**src/rtl/pto_profile_gen.sv**
```systemverilog
// pto_profile_gen: step/direction pulse-train generator with a trapezoidal or
// triangular velocity profile, start/busy/done handshake, abort and latched DIR.
module pto_profile_gen #(
  parameter int CLK_PER_US = 50,
  parameter int W          = 32,
  parameter int PW         = 16
) (
  input  logic          clk,
  input  logic          rst,
  input  logic          start,
  input  logic          abort,
  input  logic          dir_in,
  input  logic [W-1:0]  total_pulses,
  input  logic [W-1:0]  accel_pulses,
  input  logic [PW-1:0] period_max_us,
  input  logic [PW-1:0] period_min_us,
  input  logic [PW-1:0] step_us,
  output logic          busy,
  output logic          done,
  output logic          aborted,
  output logic          pto_out,
  output logic          dir_out,
  output logic [W-1:0]  pulse_count,
  output logic [PW-1:0] period_now
);

  localparam int PSW = (CLK_PER_US > 1) ? $clog2(CLK_PER_US) : 1;
  localparam int XW  = W + PW;

  typedef enum logic [1:0] {IDLE, ACCEL, CRUISE, DECEL} state_t;

  // Ramp distance of pulse idx from the nearest end of the move (0 at either end,
  // capped at ramp in the cruise section); DECEL is the mirror image of ACCEL.
  function automatic logic [PW-1:0] periodCalc(
    input logic [W-1:0]  idx,
    input logic [W-1:0]  tot,
    input logic [W-1:0]  ramp,
    input logic [PW-1:0] pmax,
    input logic [PW-1:0] pmin,
    input logic [PW-1:0] step
  );
    logic [W-1:0]  k;
    logic [XW-1:0] prod;
    logic [XW-1:0] diff;
    if (idx < ramp) k = idx;
    else if (idx < tot - ramp) k = ramp;
    else k = tot - idx - W'(1);
    prod = XW'(k) * XW'(step);
    if (prod >= XW'(pmax)) diff = '0;
    else diff = XW'(pmax) - prod;
    if (diff < XW'(pmin)) return pmin;
    return PW'(diff);
  endfunction

  function automatic state_t stateCalc(
    input logic [W-1:0] idx,
    input logic [W-1:0] tot,
    input logic [W-1:0] ramp
  );
    if (idx < ramp) return ACCEL;
    if (idx < tot - ramp) return CRUISE;
    return DECEL;
  endfunction

  state_t         state_q;
  logic [PSW-1:0] prescale_q;
  logic [PW-1:0]  usCnt_q;
  logic           pto_q;
  logic           busy_q;
  logic           done_q;
  logic           aborted_q;
  logic           dir_q;
  logic [W-1:0]   count_q;
  logic [PW-1:0]  period_q;
  logic [W-1:0]   total_q;
  logic [W-1:0]   ramp_q;
  logic [PW-1:0]  pmax_q;
  logic [PW-1:0]  pmin_q;
  logic [PW-1:0]  step_q;

  logic [PW-1:0]  pmaxClamp;
  logic [PW-1:0]  pminTmp;
  logic [PW-1:0]  pminClamp;
  logic [W-1:0]   rampClamp;
  logic [W-1:0]   nextIdx;
  logic [PW-1:0]  nextPeriod;
  logic [PW-1:0]  firstPeriod;
  logic [PW-1:0]  phaseUs;
  logic           usTick;
  logic           phaseEnd;

  // Command clamps, next-pulse period and microsecond/phase timing decode.
  always_comb begin
    pmaxClamp   = (period_max_us < PW'(2)) ? PW'(2) : period_max_us;
    pminTmp     = (period_min_us < PW'(2)) ? PW'(2) : period_min_us;
    pminClamp   = (pminTmp > pmaxClamp) ? pmaxClamp : pminTmp;
    rampClamp   = (accel_pulses < (total_pulses >> 1)) ? accel_pulses : (total_pulses >> 1);
    nextIdx     = count_q + W'(1);
    nextPeriod  = periodCalc(nextIdx, total_q, ramp_q, pmax_q, pmin_q, step_q);
    firstPeriod = periodCalc(W'(0), total_pulses, rampClamp, pmaxClamp, pminClamp, step_us);
    phaseUs     = pto_q ? (period_q >> 1) : (period_q - (period_q >> 1));
    usTick      = (prescale_q == PSW'(CLK_PER_US - 1));
    phaseEnd    = usTick && (usCnt_q == (phaseUs - PW'(1)));
  end

  // Move sequencer: start handshake, abort, low/high phases and pulse counting.
  always_ff @(posedge clk or negedge rst) begin
    if (!rst) begin
      state_q    <= IDLE;
      prescale_q <= '0;
      usCnt_q    <= '0;
      pto_q      <= 1'b0;
      busy_q     <= 1'b0;
      done_q     <= 1'b0;
      aborted_q  <= 1'b0;
      dir_q      <= 1'b0;
      count_q    <= '0;
      period_q   <= '0;
      total_q    <= '0;
      ramp_q     <= '0;
      pmax_q     <= '0;
      pmin_q     <= '0;
      step_q     <= '0;
    end else begin
      done_q <= 1'b0;
      if (state_q == IDLE) begin
        if (start) begin
          dir_q      <= dir_in;
          count_q    <= '0;
          aborted_q  <= 1'b0;
          prescale_q <= '0;
          usCnt_q    <= '0;
          pto_q      <= 1'b0;
          total_q    <= total_pulses;
          ramp_q     <= rampClamp;
          pmax_q     <= pmaxClamp;
          pmin_q     <= pminClamp;
          step_q     <= step_us;
          if (total_pulses == '0) begin
            done_q <= 1'b1;
          end else begin
            busy_q   <= 1'b1;
            period_q <= firstPeriod;
            state_q  <= stateCalc(W'(0), total_pulses, rampClamp);
          end
        end
      end else if (abort) begin
        pto_q     <= 1'b0;
        busy_q    <= 1'b0;
        done_q    <= 1'b1;
        aborted_q <= 1'b1;
        state_q   <= IDLE;
      end else begin
        prescale_q <= usTick ? '0 : prescale_q + PSW'(1);
        if (phaseEnd) begin
          usCnt_q <= '0;
          if (!pto_q) begin
            pto_q <= 1'b1;
          end else begin
            pto_q   <= 1'b0;
            count_q <= nextIdx;
            if (nextIdx == total_q) begin
              busy_q  <= 1'b0;
              done_q  <= 1'b1;
              state_q <= IDLE;
            end else begin
              period_q <= nextPeriod;
              state_q  <= stateCalc(nextIdx, total_q, ramp_q);
            end
          end
        end else if (usTick) begin
          usCnt_q <= usCnt_q + PW'(1);
        end
      end
    end
  end

  assign busy        = busy_q;
  assign done        = done_q;
  assign aborted     = aborted_q;
  assign pto_out     = pto_q;
  assign dir_out     = dir_q;
  assign pulse_count = count_q;
  assign period_now  = period_q;

endmodule
```
**config.mk**
```make
export PLATFORM = ihp-sg13g2
export DESIGN_NAME = pto_profile_gen
export DESIGN_NICKNAME = d
export VERILOG_FILES = /design/src/rtl/pto_profile_gen.sv
export SDC_FILE = /design/constraint.sdc
export NUM_CORES = 2
export LEC_CHECK = 0
export BUFFER_PORTS_ARGS = -buffer_cell sg13g2_buf_2
export CORE_UTILIZATION = 60
export DETAILED_ROUTE_END_ITERATION = 10
export PLACE_DENSITY = 0.81
export SLEW_MARGIN = 15
export SYNTH_ARGS = -nofsm -noshare
export SYNTH_HDL_FRONTEND = slang
export SYNTH_SLANG_ARGS = --single-unit
```
**constraint.sdc**
```tcl
create_clock -name clk -period 16.75 [get_ports clk]
set_clock_uncertainty 0.1 [all_clocks]
set_input_delay 3.35 -clock clk [delete_from_list [all_inputs] [get_ports clk]]
set_output_delay 3.35 -clock clk [all_outputs]
set_load 0.05 [all_outputs]
```
==> key figures <==
STA
  • Fin. max-slew vios: 0
  • Fin Setup TNS: 0 ns
  • Worst Hold Slack: 0.1896 ns
  • Fmax: 82.91 MHz
  • Fin crit share: 0.7201
  • Worst-Margin Slew: 1.582 ns
  • Crit path time final: 12.06 ns
  • Max_slew headroom: 0.3693
  • Setup Viol. Count Final: 0
  • Final Hold Viols: 0
  • Pins over their fanout limit: 1
  • RSZ-0062 raised after global routing: false
  • Setup ws final: 4.689 ns

Floorplanning
  • Die H: 422.5 um
  • Die area: 0.1785 sq mm
  • Core Area: 0.1492 sq mm
  • Die Width: 422.5 um
  • Initial Util: 0.6039
  • Tap Count: 0
  • Cell row count: 102
  • IO Pins: 170

Worst hold path
  • Worst hold-check path type: reg -> reg

Critical path
  • Setup crit start kind: register
  • CP max-delay cell: nor4_1
  • Kind of critical path: reg -> reg
  • FF-to-FF setup slack: 4.69 ns
  • Critical Path AT: 12.12 ns
  • Worst r2r path cells: 52
  • CP max FO: 8
  • Data required, critical path: 16.81 ns
  • Reg2reg end: period_now[8]$_DFFE_PN0P_
  • Critical path origin: total_q[1]$_DFFE_PN0P_
  • Reg-to-reg startpoint: total_q[1]$_DFFE_PN0P_
  • CP most frequent cell: o21ai_1
  • Worst path max stage delay: roughly 1.2 ns
  • CP endpoint: period_now[8]$_DFFE_PN0P_
  • CP Capture Type: register

Placement
  • Final HPWL DP: 186,300 um
  • Placer Congestion: around 0.64
  • Inst Count DP: 7,670
  • Placed Area: 0.08275 sq mm
  • Port-buffer cells: ~170
  • DP Worst Slack: 5.219 ns

Synth
  • FF+latch count, synth: roughly 190
  • Syn avg cell area: 10.89 sq um
  • Area leader, netlist: xnor2_1
  • Synthesized Nets: ~8,400
  • Top FF cell, synth: dfrbpq_1
  • Yosys warns: 1
  • Synthesized cell area: between 0.09 and 0.1 sq mm
  • Post-synthesis sequential area ratio: 0.1022
  • Top post-synthesis cells by area: xnor2_1 (13%), dfrbpq_1 (10%), o21ai_1 (8.3%)
  • Unique masters post-synth: 42
  • Cells after synthesis: 8,273
  • Yosys top cell area share: 0.1257

Global route
  • Initial antenna violation count: 1
  • Largest net degree at the start of global routing: 17
  • Gr ovfl total: 0
  • Global-route wire length before repair: 336,500 um
  • GRT Util Overall: 0.1548
  • Vias in the first global route: 50,020

Layout
  • Most frequent cells in the layout: nand2_1 (985), o21ai_1 (828), xnor2_1 (780), nor2_1 (673), a21oi_1 (576)
  • Non-filler cells, final: approximately 7,700
  • Fin nets: 7,838
  • Commonest non-fill, non-tap cell in the layout: nand2_1
  • Antenna diode count: 0
  • Final core utilization: 0.5698
  • Share of layout cells above drive strength 1: 0.03859
  • Finished Cell Area: 0.08500 sq mm
  • Layout area overhead: -5.646%

Clock tree
  • Total setup buffers inserted after CTS: 0
  • Clock network latency to the later pin of the worst-skew pair: ~0.30 ns
  • Clk buf depth: 3
  • Post-CTS Hold Buffers: 0
  • Resized Gates After CTS: 0
  • Clock transition at path regs: 0.02 ns
  • CTS Buf Count: between 40 and 50
  • H-tree depth: 5
  • CTS tree: done
  • Root buffer cell: buf_16
  • Sink Count: 188

Power and ir drop
  • Peak supply drop: 0.002718 V
  • P per Cell Area: roughly 50 mW/mm^2
  • Tot Pwr: 4.145 mW
  • Static Leak: roughly 4400 nW

Route
  • Initial DRC Count: between 5,000 and 6,000
  • Vias per cell: 7.171
  • Routed WL: between 200,000 and 250,000 um
  • Via count: 55,380
  • DRT Pass-1 Iters: 6
  • Remaining DRCs: 0
  • DR WL/cell: 28.82 um
  • Antenna Nets Post-Route: 0

Flow run
  • Number of max-cap violations: 0

Outcome
  • Failing checks: fanout limit
  • Run status: finished with violations
## cells by family after synthesis
kind of cell    share of synthesized area
simple gates                       0.3245
buf+inv                            0.1541
compound gates                     0.2208
xor+xnor                           0.1774
flops                              0.1022
mux                               0.02095
## critical path: cells and delay by family (launching register included)
family / cells / cell delay [ns]
mux: 2 / 0.32
compound gates: 21 / 4.46
buf+inv: 10 / 2.19
simple gates: 14 / 3.79
xor+xnor: 5 / 0.80
flops: 1 / 0.23
## synth_stat cells, types with 139 or more instances
| master | count |
|---|---|
| inv_1 | 300 |
| nor2b_1 | 142 |
| a22oi_1 | 174 |
| nand2b_1 | 175 |
| o21ai_1 | 828 |
| or2_1 | 139 |
| buf_1 | 761 |
| xnor2_1 | 780 |
| nor2_1 | 673 |
| a21oi_1 | 576 |
| a21o_1 | 225 |
| xor2_1 | 321 |
| buf_2 | 240 |
| and2_1 | 191 |
| dfrbpq_1 | 188 |
| nor3_1 | 217 |
| nand3_1 | 341 |
| nand2_1 | 985 |
| nand4_1 | 155 |
## power by group
group | total, mW | internal (mW) | switching [mW]
sequential | 1.01 | 0.832 | 0.174
combinational | 2.54 | 0.869 | 1.66
clock | 0.603 | 0.424 | 0.176
## per-layer routing
layer	part of all wire	wire [um]	vias up	track usage
Metal1	-	-	26440	-
Metal2	0.43	96490	25100	0.3626
Metal3	0.43	94850	3704	0.2382
Metal4	0.14	30060	144	0.03153
Metal5	0.0051	1143	-	0.0008404
## how the worst min path moves through the flow
stage / startpoint / end / slack, ns / cells past startpoint
3_3_place_gp: pmax_q[10]$_DFFE_PN0P_ / pmax_q[10]$_DFFE_PN0P_ / 0.19 / 2
3_5_place_dp: pmax_q[10]$_DFFE_PN0P_ / pmax_q[10]$_DFFE_PN0P_ / 0.19 / 2
6_report: pmax_q[10]$_DFFE_PN0P_ / pmax_q[10]$_DFFE_PN0P_ / 0.19 / 2
4_1_cts: pmax_q[10]$_DFFE_PN0P_ / pmax_q[10]$_DFFE_PN0P_ / 0.20 / 2
2_1_floorplan: pmax_q[10]$_DFFE_PN0P_ / pmax_q[10]$_DFFE_PN0P_ / 0.17 / 2
5_1_grt: pmax_q[10]$_DFFE_PN0P_ / pmax_q[10]$_DFFE_PN0P_ / 0.22 / 2
## layout make-up
cell class | count | area, sq um
Multi-Input combinational cell | 6547 | 66990
Fill cell | 8731 | 64170
Sequential cell | 188 | 9210
Timing Repair Buffer | 632 | 4893
Clock buffer | 49 | 2223
Inverter | 303 | 1655
Clock inverter | 4 | 21.77
## sequential cells by signal, summed over array words and instances, names as in the netlist
signal / cells
pulse_count: 32
total_q: 32
ramp_q: 31
period_now: 16
pmax_q: 16
pmin_q: 16
step_q: 16
usCnt_q: 16
prescale_q: 6
state_q: 2
aborted: 1
busy: 1
dir_out: 1
done: 1
pto_out: 1
No activity file was read; power rests on OpenSTA's default activity.
